===== src/rtl/uart_pkg.sv =====
// Shared types and constants for the UART transmit queue.
package uart_pkg;

  localparam int unsigned UART_BYTE_W = 8;
  localparam int unsigned UART_DROP_W = 8;

  typedef enum logic [0:0] {
    TXQ_IDLE      = 1'b0,
    TXQ_WAIT_DONE = 1'b1
  } txq_state_t;

endpackage


===== src/rtl/uart_sync_fifo.sv =====
// Circular-buffer byte FIFO with occupancy count and registered full/empty flags.
// Writes while full are dropped regardless of a same-cycle read.
module uart_sync_fifo
  import uart_pkg::*;
#(
  parameter int unsigned DEPTH = 16,
  parameter int unsigned AW    = $clog2(DEPTH)
) (
  input  logic                   clk,
  input  logic                   rst,
  input  logic                   wr_en,
  input  logic [UART_BYTE_W-1:0] wr_data,
  input  logic                   rd_en,
  output logic [UART_BYTE_W-1:0] rd_data,
  output logic [AW:0]            count,
  output logic                   full,
  output logic                   empty
);

  logic [UART_BYTE_W-1:0] mem [DEPTH];
  logic [AW-1:0]          wr_ptr;
  logic [AW-1:0]          rd_ptr;
  logic                   do_wr;
  logic                   do_rd;
  logic [AW:0]            count_nxt;

  assign do_wr   = wr_en && !full;
  assign do_rd   = rd_en && !empty;
  assign rd_data = mem[rd_ptr];

  always_comb begin
    count_nxt = count;
    case ({do_wr, do_rd})
      2'b10:   count_nxt = count + (AW+1)'(1);
      2'b01:   count_nxt = count - (AW+1)'(1);
      default: count_nxt = count;
    endcase
  end

  // Storage needs no reset; only the pointers define validity.
  always_ff @(posedge clk) begin
    if (do_wr) begin
      mem[wr_ptr] <= wr_data;
    end
  end

  // Pointers wrap naturally because DEPTH is a power of two.
  always_ff @(posedge clk) begin
    if (rst) begin
      wr_ptr <= '0;
      rd_ptr <= '0;
      count  <= '0;
      full   <= 1'b0;
      empty  <= 1'b1;
    end else begin
      if (do_wr) begin
        wr_ptr <= wr_ptr + AW'(1);
      end
      if (do_rd) begin
        rd_ptr <= rd_ptr + AW'(1);
      end
      count <= count_nxt;
      full  <= (count_nxt == (AW+1)'(DEPTH));
      empty <= (count_nxt == '0);
    end
  end

endmodule


===== src/rtl/uart_tx_queue.sv =====
// Byte queue in front of a UART transmitter: launches one byte per frame, waits for i_tx_done.
// Optional UART_TXQ_DROP_CNT_EN adds o_drop_cnt, a saturating count of writes lost to a full queue.
module uart_tx_queue
  import uart_pkg::*;
#(
  parameter int unsigned DEPTH = 16,
  parameter int unsigned AW    = $clog2(DEPTH)
) (
  input  logic                   clk,
  input  logic                   i_rst,
  input  logic                   i_wr_dv,
  input  logic [UART_BYTE_W-1:0] i_wr_byte,
  input  logic                   i_tx_done,
  output logic                   o_tx_dv,
  output logic [UART_BYTE_W-1:0] o_tx_byte,
  output logic [AW:0]            o_count,
  output logic                   o_full,
  output logic                   o_empty,
`ifdef UART_TXQ_DROP_CNT_EN
  output logic [UART_DROP_W-1:0] o_drop_cnt,
`endif
  output logic                   o_busy
);

  txq_state_t             state;
  logic                   pop;
  logic [UART_BYTE_W-1:0] head;

  assign pop    = (state == TXQ_IDLE) && !o_empty;
  assign o_busy = (state == TXQ_WAIT_DONE);

  uart_sync_fifo #(
    .DEPTH (DEPTH),
    .AW    (AW)
  ) u_fifo (
    .clk     (clk),
    .rst     (i_rst),
    .wr_en   (i_wr_dv),
    .wr_data (i_wr_byte),
    .rd_en   (pop),
    .rd_data (head),
    .count   (o_count),
    .full    (o_full),
    .empty   (o_empty)
  );

  // Launch FSM; reset does not touch the downstream frame, it only forgets it.
  always_ff @(posedge clk) begin
    if (i_rst) begin
      state     <= TXQ_IDLE;
      o_tx_dv   <= 1'b0;
      o_tx_byte <= '0;
    end else begin
      o_tx_dv <= 1'b0;
      case (state)
        TXQ_IDLE: begin
          if (!o_empty) begin
            o_tx_dv   <= 1'b1;
            o_tx_byte <= head;
            state     <= TXQ_WAIT_DONE;
          end
        end
        TXQ_WAIT_DONE: begin
          if (i_tx_done) begin
            state <= TXQ_IDLE;
          end
        end
      endcase
    end
  end

`ifdef UART_TXQ_DROP_CNT_EN
  always_ff @(posedge clk) begin
    if (i_rst) begin
      o_drop_cnt <= '0;
    end else if (i_wr_dv && o_full && (o_drop_cnt != '1)) begin
      o_drop_cnt <= o_drop_cnt + UART_DROP_W'(1);
    end
  end
`endif

endmodule


===== config.mk =====
export PLATFORM = asap7
export DESIGN_NAME = uart_tx_queue
export DESIGN_NICKNAME = d
export VERILOG_FILES = /design/src/rtl/uart_pkg.sv /design/src/rtl/uart_sync_fifo.sv /design/src/rtl/uart_tx_queue.sv
export SDC_FILE = /design/constraint.sdc
export NUM_CORES = 1
export LEC_CHECK = 0
export CORE_MARGIN = 1.5
export CORE_UTILIZATION = 51
export CORNER = TC
export CTS_CLUSTER_SIZE = 14
export DETAILED_ROUTE_END_ITERATION = 8
export DONT_BUFFER_PORTS = 1
export HOLD_SLACK_MARGIN = 3.0
export PLACE_DENSITY = 0.71
export SKIP_LAST_GASP = 1
export SYNTH_ARGS = -nofsm -noshare
export SYNTH_HDL_FRONTEND = slang
export SYNTH_SLANG_ARGS = --single-unit
export TNS_END_PERCENT = 50

===== constraint.sdc =====
# times in ps, capacitances in fF
create_clock -name clk -period 340 [get_ports clk]
set_clock_uncertainty 5 [all_clocks]
set_input_delay 0 -clock clk [delete_from_list [all_inputs] [get_ports clk]]
set_output_delay 0 -clock clk [all_outputs]
set_load 0.5 [all_outputs]

==> run metrics, run 1 <==
drt first pass iters=3; crit start category=register; final design utilization=0.5594; Final Hold Viols=0; Initial Util=0.5208; num rows=52; Core Box Area=200.9 um^2; fin cells=between 900 and 1000; maximum fanout along the worst path=69; drt wl/cell=about 2.2 um; CP required=between 400 and 500 ps; Max-Cap Viols=0; post-synth top area cell=DFFHQNx1; largest net degree at the start of global routing=70; CTS tree=built; Tmin final=about 330 ps; register bit total from synthesis=approximately 150; status=finished, final reports clean; ys flop type=DFFHQNx1; HP Class=in -> reg; Least-Margin Pin Slew=between 150 and 200 ps; share of cells above drive strength 1=0.3409; peak supply drop=approximately 6300 uV; most common cell in the synthesized netlist=DFFHQNx1; Post-Synthesis Cells=around 800; Area contributors post-synth=DFFHQNx1 (43%), NAND2x1 (9.2%), AO21x1 (8.2%), OA21x2 (7.1%), NOR2x1 (5.1%); DRC viols=0; CP cell instances=BUFx10 -> OA211x2 -> OR3x1 -> AO221x1 -> OA211x2; Die X=about 17 um; routed vias=just under 7000; sequential share of the synthesized area=0.4264; io pins=29; Setup crit end kind=register; Sum Neg Setup Slack=0 ps; worst slack, placed=roughly 27 ps; Yosys top cell area share=0.4264; Setup-failing EPs final=0; H-tree Lvls=4; CP max-delay cell=DFFHQNx3; Post-Syn Nets=around 800; final worst-path cycle share=0.9737; DP Cell Count=between 800 and 900; overall die area=300.1 um^2; hold_ws=roughly 8.5 ps; WL final=roughly 2.0 mm; nets=about 840; grt ovf=0; Routed Antenna Nets=0; Worst-Skew Late Latency=84 ps; area of the mapped netlist=104.6 um^2; Max Slew Vio Count=0; number of global-route vias before repair=between 6000 and 7000; Crit path arrival time=approximately 400 ps; final estimated routing congestion in global placement=about 0.56; power density over cell area=~16000 nW/um^2; chip height=17.32 um; Lkg Pwr=roughly 100 nW; Ys Warns=1; Clock Pin Slew Worst Setup and Hold Paths=15 ps; post-detail-place hpwl=roughly 1.3 mm; Initial DRC Count=143; critical path class=reg -> reg; CP max stage delay=~73 ps; mean post-synth cell area=between 0.1 and 0.15 um^2; Worst Slack Setup Final=~8.9 ps; ANT cells=0; TritonCTS Buffers=17; overall routing resource usage=0.08195; CP delay by family, top=compound AO/OA/AOI/OAI gates; f_max=about 3 GHz; fill cell count=roughly 1000; clk sink count=roughly 150; post-synth cell types=32; CTS Buffer Depth=2; RSZ-0062 raised after global routing=false; DR vias/cell=between 7 and 8; first-pass GRT wire length=about 3.2 mm; ys async rst share=0; synth cell count leaders=DFFHQNx1 (153), NAND2x1 (110), AO21x1 (98); Top cell by count, worst path=OA211x2; CP bufs+invs=1; Root Driver=BUFx4; Port Buffers=0; Area growth syn-to-layout=7.412%; Slew headroom=0.5086
-- state kept, by name (all words and copies together) (netlist names) --
name and flops:
u_fifo.count 5, u_fifo.wr_ptr 4, u_fifo.full 1, o_tx_byte 8, u_fifo.empty 1, u_fifo.rd_ptr 4, u_fifo.mem 128, o_tx_dv 1
o_busy 1
-- worst register-to-register path, delay by kind of cell, from the launching register on --
kind	cells	stage delay, ps
compound gates	3	175
simple gates	1	35
flops	1	73
buf+inv	1	36
-- cells by family (layout without fill, tap and decap cells) --
family	Yosys count	in the layout	synth area share
buffers and inverters	125	171	0.08903
DFF	153	153	0.4264
and+or+nand+nor	263	263	0.2236
xor gates and xnor gates	7	7	0.01087
adders and majority gates	1	1	0.001951
AOI/OAI and AO/OA	241	241	0.2482
-- through the flow --
step	cell area (um^2)	total power, mW
finish	112.4	1.848
global route	112.4	1.897
CTS	112.4	1.849
detailed placement	102.6	1.324
global placement	102.6	1.316
floorplan	104.6	1.310
-- placed cells by master, fill, tap and decap left out --
master    count
AND2x2       46
AND3x1       14
AND4x1        4
AND5x1        1
AND5x2        1
AO21x1       98
AO221x1       8
AO31x2        1
AO32x1        1
AOI21x1       1
AOI221x1     16
AOI22x1       1
BUFx10       18
BUFx2        64
BUFx24        1
BUFx3        16
BUFx4         1
BUFx4f        4
DFFHQNx1    152
DFFHQNx3      1
FAx1          1
INVx1        58
INVx2         1
INVx3         6
INVx6         2
NAND2x1     110
NOR2x1       61
OA211x2      41
OA21x2       73
OAI21x1       1
OR2x2         3
OR3x1        19
OR4x1         1
OR5x1         3
XNOR2x1       1
XNOR2x2       6
-- layout make-up --
class / instances / area, um^2 / area share
Multi-Input combinational cell: 512 / 50.71 / 0.4512
Clock buffer: 24 / 4.549 / 0.04047
Inverter: 59 / 2.595 / 0.02309
Clock inverter: 8 / 0.6707 / 0.005967
Tap cell: 104 / 3.033 / 0.02698
Sequential cell: 153 / 44.64 / 0.3972
Timing Repair Buffer: 80 / 6.197 / 0.05513
-- worst paths after layout --
check	cells past startpoint	startpoint	end	slack, ps
hold reg to reg	2	u_fifo.mem[12][5]	u_fifo.mem[12][5]	60
hold / removal	7	i_tx_done	o_busy	8
setup reg to reg	5	u_fifo.rd_ptr[0]	o_tx_byte[3]	9
setup / recovery	5	u_fifo.rd_ptr[0]	o_tx_byte[3]	9
-- where the power goes --
| group | total, mW | leakage, nW | internal, mW | switching, mW |
|---|---|---|---|---|
| clock | 0.491 | 7.44 | 0.282 | 0.209 |
| sequential | 0.797 | 33.7 | 0.722 | 0.0745 |
| combinational | 0.560 | 63.5 | 0.293 | 0.267 |
| total | 1.85 | 105 | 1.30 | 0.551 |
-- layer usage --
| metal | share of wire | track usage | wire length (um) | vias up |
|---|---|---|---|---|
| M7 | 0 | 0 | 0 | - |
| M2 | 0.43 | 0.2049 | 863 | 3830 |
| M4 | 0.088 | 0.02417 | 178 | 31 |
| M6 | 0 | 0 | 0 | 0 |
| M1 | - | - | - | 2711 |
| M3 | 0.48 | 0.1570 | 960 | 324 |
| M5 | 0.0089 | 0.01347 | 18 | 2 |
-- repair_timing --
item                      4_1_cts  5_1_grt
setup buffers                   0        0
hold buffers                   63        0
gates resized for setup         0        0
hold endpoints to repair      145        0
Note: power is estimated with default switching activity, not from simulation.
==> run 2: changes to the inputs <==
--- a/config.mk
+++ b/config.mk
@@ -5,14 +5,16 @@
 export SDC_FILE = /design/constraint.sdc
 export NUM_CORES = 1
 export LEC_CHECK = 0
-export CORE_MARGIN = 1.5
+export CELL_PAD_IN_SITES_DETAIL_PLACEMENT = 1
+export CELL_PAD_IN_SITES_GLOBAL_PLACEMENT = 1
+export CORE_MARGIN = 1.2
 export CORE_UTILIZATION = 51
 export CORNER = TC
 export CTS_CLUSTER_SIZE = 14
 export DETAILED_ROUTE_END_ITERATION = 8
 export DONT_BUFFER_PORTS = 1
 export HOLD_SLACK_MARGIN = 3.0
-export PLACE_DENSITY = 0.71
+export PLACE_DENSITY = 0.83
 export SKIP_LAST_GASP = 1
 export SYNTH_ARGS = -nofsm -noshare
 export SYNTH_HDL_FRONTEND = slang
==> run 2 against run 1 <==
  * Hold slack worse by 2.1 ps
  * Clock-buffer cell count up 3
  * Maximum frequency up 0.21%
  * Clock power up 11%
  * Combinational power down 0.7%
  * Sequential share of layout area down 0.42 points
  * Global-route usage up 1.8 points
  * Core utilization up 0.82 points
  * Power up 2.8%
  * Largest power group unchanged
==> run metrics, run 2 (synthesized netlist as in run 1, its figures left out) <==
Flop pwr share=0.420 (-0.011); Crit path arrival time=398 ps (-3 ps); number of global-route vias before repair=6883 (+12%); RSZ-0062 raised after global routing=false; CP required=408 ps (-3 ps); CP delay by family, top=simple AND/OR/NAND/NOR gates; nets=844 (+0.96%); M4 Use GR=0.02602 (+0.001850); Routed Antenna Nets=0 (unchanged); DR vias/cell=7.483 (+2.0%); final design utilization=0.5676 (+0.008165); fill cell count=1360 (+37%); f_max=3.027 GHz (+0.21%); clk sink count=153 (unchanged); M3 usage=0.2107 (+0.05366); drt wl/cell=2.408 um (+12%); crit start category=register; most frequent cells in the layout=DFFHQNx1 (152), NAND2x1 (110), AO21x1 (98); CTS-repair resized insts=0 (unchanged); Max-Cap Viols=0 (unchanged); Slew headroom=0.4943 (-0.01428); largest net degree at the start of global routing=57 (-19%); M4 routed wirelength=198 um (+11%); DRC viols=0 (unchanged); TritonCTS Buffers=17 (unchanged); critical path class=reg -> reg; grt ovf=0 (unchanged); Top reg by flops=u_fifo.mem; Setup crit end kind=register; first-pass GRT wire length=3.564 mm (+12%); number of flip-flops under the largest register name=128 (unchanged); CP max stage delay=66 ps (-6 ps); Initial Util=0.5228 (+0.001972); CTS tree=built; Sum Neg Setup Slack=0 ps (unchanged); io pins=29 (unchanged); overall routing resource usage=0.09959 (+0.01764); overall die area=279.7 um^2 (-6.8%); M2 Use GR=0.2233 (+0.01842); peak supply drop=4708 uV (-25%); Port Buffers=0 (unchanged); M3 WL post-DR=1.176 mm (+23%); Final Hold Viols=0 (unchanged); Least-Margin Pin Slew=161.8 ps (+4.571 ps); Tmin final=330.4 ps (-0.6896 ps); CP bufs+invs=2 (+1); Core Box Area=200.2 um^2 (-0.38%); ANT cells=0 (unchanged); drt first pass iters=4 (+1); Clock Pin Slew Worst Setup and Hold Paths=16 ps (about the same); final worst-path cycle share=0.9717 (-0.002028); Sw Pwr=0.5453 mW (-1.0%); Worst-Skew Late Latency=87 ps (+2 ps); CTS Buffer Depth=2 (unchanged); M2 Wirelength=863 um (unchanged); most common cell after layout, fill and taps aside=DFFHQNx1; Die X=16.72 um (-3.5%); Top cell by count, worst path=AND2x2; Lkg Pwr=107.2 nW (+2.5%); HP Class=in -> reg; share of cells above drive strength 1=0.3448 (+0.003918); Root Driver=BUFx4; H-tree Lvls=4 (unchanged); maximum fanout along the worst path=4 (-94%); Max Slew Vio Count=0 (unchanged); internal power=1.355 mW (+4.5%); final estimated routing congestion in global placement=0.5537 (-0.79%); CP max-delay cell=DFFHQNx1; num rows=52 (unchanged); Initial DRC Count=108 (-24%); routed vias=7071 (+2.5%); Setup-failing EPs final=0 (unchanged); WL final=2.276 mm (+13%); CP cell instances=AND2x2 -> AND2x2 -> FAx1 -> INVx1 -> AND3x1 -> OR3x1 -> AOI22x1 -> AO31x2 -> BUFx2; power density over cell area=16730 nW/um^2 (+1.7%); Area growth syn-to-layout=8.568%; post-detail-place hpwl=1.483 mm (+13%); Top Usage Layer GRT=M2; status=finished, final reports clean; clock share of power=0.287 (+0.021); switching share of power=0.2869 (-0.01119); chip height=16.72 um (-3.5%); largest registers=u_fifo.mem: 128 flops, o_tx_byte: 8 flops, u_fifo.count: 5 flops; Gate power share=0.293 (-0.010)
-- run 2: path summary, 6_finish.rpt --
check / depth (start not counted) / endpoint / from / slack [ps]
worst max-delay path: 9 / u_fifo.empty / o_busy / 10
worst min-delay path: 7 / o_busy / i_tx_done / 6
worst max register to register: 9 / u_fifo.empty / o_busy / 10
worst min register to register: 2 / u_fifo.mem[13][4] / u_fifo.mem[13][4] / 60
-- run 2: tightest hold or removal path, delay by kind of cell --
family	cells	cell delay, ps
compound gates	1	22
buf+inv	5	81
simple gates	1	8
-- run 2: final cells by class --
cell class                      instances  area (um^2)  area share
Inverter                               59        2.595     0.02284
Multi-Input combinational cell        512        50.71      0.4464
Tap cell                              104        3.033     0.02669
Sequential cell                       153        44.64      0.3930
Timing Repair Buffer                   88        6.809     0.05993
Clock buffer                           27        5.672     0.04992
Clock inverter                          2       0.1458    0.001283
-- run 2: through the flow --
stage | hold slack (ps) | instance area, um^2 | instances | power (mW) | setup WS (ps)
after global routing | 3.733 | 113.6 | 945 | 1.951 | 0.5825
after global placement | -6.676 | 103.1 | 851 | 1.316 | 36.13
after floorplan | -7.645 | 104.6 | 790 | 1.310 | 31.43
after CTS | 3.576 | 113.6 | 945 | 1.901 | 20.22
after detailed placement | -6.475 | 103.1 | 851 | 1.328 | 23.18
final | 6.339 | 113.6 | 945 | 1.900 | 9.625
-- run 2: repair_timing --
action | CTS | global route
endpoints found under the hold margin | 148 | 0
setup buffers | 0 | 0
hold buffers | 65 | 0
-- run 2: power groups by stage --
stage          Combinational (mW)  Sequential, mW  Clock (mW)
2_1_floorplan               0.509           0.801           0
3_3_place_gp                0.505           0.810           0
3_5_place_dp                0.514           0.814           0
4_1_cts                     0.554           0.798       0.549
5_1_grt                     0.583           0.803       0.565
6_report                    0.556           0.798       0.546
-- run 2: layer usage --
| layer | up-vias | share of wire |
|---|---|---|
| M6 | 0 | 0 |
| M1 | 2724 | - |
| M2 | 3979 | 0.38 |
| M5 | 0 | 0.016 |
| M4 | 40 | 0.087 |
| M7 | - | 0 |
| M3 | 328 | 0.52 |
==> run 3: changes to the inputs <==
--- a/config.mk
+++ b/config.mk
@@ -7,6 +7,7 @@
 export LEC_CHECK = 0
 export CELL_PAD_IN_SITES_DETAIL_PLACEMENT = 1
 export CELL_PAD_IN_SITES_GLOBAL_PLACEMENT = 1
+export CORE_ASPECT_RATIO = 1.1
 export CORE_MARGIN = 1.2
 export CORE_UTILIZATION = 51
 export CORNER = TC
==> run 3 against run 2 <==
  * Cell count is 0.32% higher
  * Die area hardly changed
  * Flip-flop and latch count stayed put
==> run metrics, run 3 (synthesized netlist as in run 1, its figures left out) <==
final estimated routing congestion in global placement=0.5728 (+3.4%); clock share of power=0.301 (+0.014); CP max stage delay=66 ps (about the same); Root Driver=BUFx4; final worst-path cycle share=0.9399 (-0.03182); fill cell count=1382 (+1.6%); M4 routed wirelength=191 um (-3.5%); Final Hold Viols=0 (unchanged); post-detail-place hpwl=1.408 mm (-5.0%); Slew headroom=0.5120 (+0.01769); status=finished, final reports clean; Setup Buffers After CTS=0 (unchanged); clk sink count=153 (unchanged); CTS Buffer Depth=2 (unchanged); ANT cells=0 (unchanged); Final Power=1.931 mW (+1.6%); Sw Pwr=0.5509 mW (+1.0%); Crit path arrival time=390 ps (-9 ps); HP Class=in -> reg; share of cells above drive strength 1=0.3425 (-0.002345); WL final=2.239 mm (-1.6%); Tmin final=319.6 ps (-10.82 ps); TritonCTS Buffers=17 (unchanged); Sum Neg Setup Slack=0 ps (unchanged); Max Slew Vio Count=0 (unchanged); most frequent cells in the layout=DFFHQNx1 (152), NAND2x1 (110), AO21x1 (98); CTS tree=built; CP max-delay cell=DFFHQNx1; Die X=16.06 um (-4.0%); Port Buffers=0 (unchanged); grt ovf=0 (unchanged); RSZ-0062 raised after global routing=false; overall die area=279.8 um^2 (about the same); Worst Slack Setup Final=20.44 ps (+10.82 ps); M2 Wirelength=826 um (-4.3%); Routed Antenna Nets=0 (unchanged); most common cell after layout, fill and taps aside=DFFHQNx1; drt wl/cell=2.362 um (-1.9%); Top reg by flops=u_fifo.mem; number of flip-flops under the largest register name=128 (unchanged); M3 WL post-DR=1.182 mm (+0.51%); number of global-route vias before repair=6786 (-1.4%); Gate power share=0.284 (-0.009); first-pass GRT wire length=3.528 mm (-1.0%); nets=838 (-0.71%); Area growth syn-to-layout=8.903%; drt first pass iters=4 (unchanged); H-tree Lvls=4 (unchanged); switching share of power=0.2853 (-0.001603); Least-Margin Pin Slew=156.2 ps (-5.660 ps); routed vias=7055 (-0.23%); Setup-failing EPs final=0 (unchanged); Setup crit end kind=register; crit start category=register; Core Box Area=202.1 um^2 (+0.96%); overall routing resource usage=0.09882 (-0.0007708); Worst-Skew Late Latency=84 ps (-2 ps); internal power=1.380 mW (+1.8%); DR vias/cell=7.442 (-0.54%); CP cell instances=AND2x2 -> AND2x2 -> FAx1 -> INVx1 -> AND3x1 -> OR3x1 -> AOI22x1 -> AO31x2 -> BUFx2; f_max=3.129 GHz (+3.4%); Initial DRC Count=152 (+41%); Initial Util=0.5178 (-0.004980); peak supply drop=4942 uV (+5.0%); largest registers=u_fifo.mem: 128 flops, o_tx_byte: 8 flops, u_fifo.count: 5 flops; Lkg Pwr=107.6 nW (+0.39%); DRC viols=0 (unchanged); worst slack, placed=28.10 ps (+4.915 ps); CP delay by family, top=simple AND/OR/NAND/NOR gates; largest net degree at the start of global routing=44 (-23%); num rows=55 (+5.8%); Clock Pin Slew Worst Setup and Hold Paths=18 ps (+2 ps); Top cell by count, worst path=AND2x2; maximum fanout along the worst path=4 (unchanged); DP Cell Count=855 (+0.47%); Flop pwr share=0.414 (-0.006); final design utilization=0.5639 (-0.003674); chip height=17.42 um (+4.2%); fin cells=948 (+0.32%); Max-Cap Viols=0 (unchanged); power density over cell area=16940 nW/um^2 (+1.3%); CP bufs+invs=2 (unchanged); top layer in use=M5; critical path class=reg -> reg; CP required=410 ps (+2 ps); io pins=29 (unchanged)
[run 3: worst paths after layout]
| check | depth (start not counted) | startpoint | end | slack (ps) |
|---|---|---|---|---|
| max | 9 | o_busy | u_fifo.empty | 20 |
| min | 4 | i_wr_byte[3] | u_fifo.mem[10][3] | 6 |
| max reg2reg | 9 | o_busy | u_fifo.empty | 20 |
| min reg2reg | 2 | u_fifo.mem[12][4] | u_fifo.mem[12][4] | 60 |
[run 3: metrics by stage]
| stage | area [um^2] | hold slack [ps] |
|---|---|---|
| final | 114.0 | 5.519 |
| after global routing | 114.0 | 4.614 |
| after CTS | 113.9 | 3.040 |
| after detailed placement | 103.2 | -6.776 |
| after global placement | 103.2 | -7.115 |
| after floorplan | 104.6 | -7.645 |
[run 3: area by class of cell]
| cell class | instances | area, um^2 | area share |
|---|---|---|---|
| multi-input combinational | 512 | 50.71 | 0.4450 |
| timing repair buffer | 82 | 6.459 | 0.05668 |
| sequential | 153 | 44.64 | 0.3918 |
| clock buffer | 27 | 5.949 | 0.05220 |
| clock inverter | 5 | 0.3937 | 0.003454 |
| tap | 110 | 3.208 | 0.02815 |
| inverter | 59 | 2.595 | 0.02277 |
[run 3: worst register-to-register path, stage by stage (launching register included)]
cell	delay, ps
DFFHQNx1	66
AND2x2	31
AND2x2	24
FAx1	42
INVx1	19
AND3x1	24
OR3x1	36
AOI22x1	21
AO31x2	23
BUFx2	18
[run 3: repair_timing]
| action | CTS | global route |
|---|---|---|
| endpoints found under the hold margin | 145 | 2 |
| hold buffers | 60 | 1 |
| resized for setup | 0 | 0 |
[run 3: routing by layer]
metal  global-route usage  vias up
M7                      0        -
M6                      0        0
M5                0.02123        0
M4                0.02355       43
M3                 0.2171      342
M2                 0.2145     3956
M1                      -     2714
[run 3: power by group through the flow]
stage / registers (mW) / clock network, mW / logic [mW]
floorplan: 0.801 / 0 / 0.509
global placement: 0.815 / 0 / 0.500
detailed placement: 0.817 / 0 / 0.510
CTS: 0.800 / 0.585 / 0.548
global route: 0.807 / 0.600 / 0.576
finish: 0.800 / 0.582 / 0.549
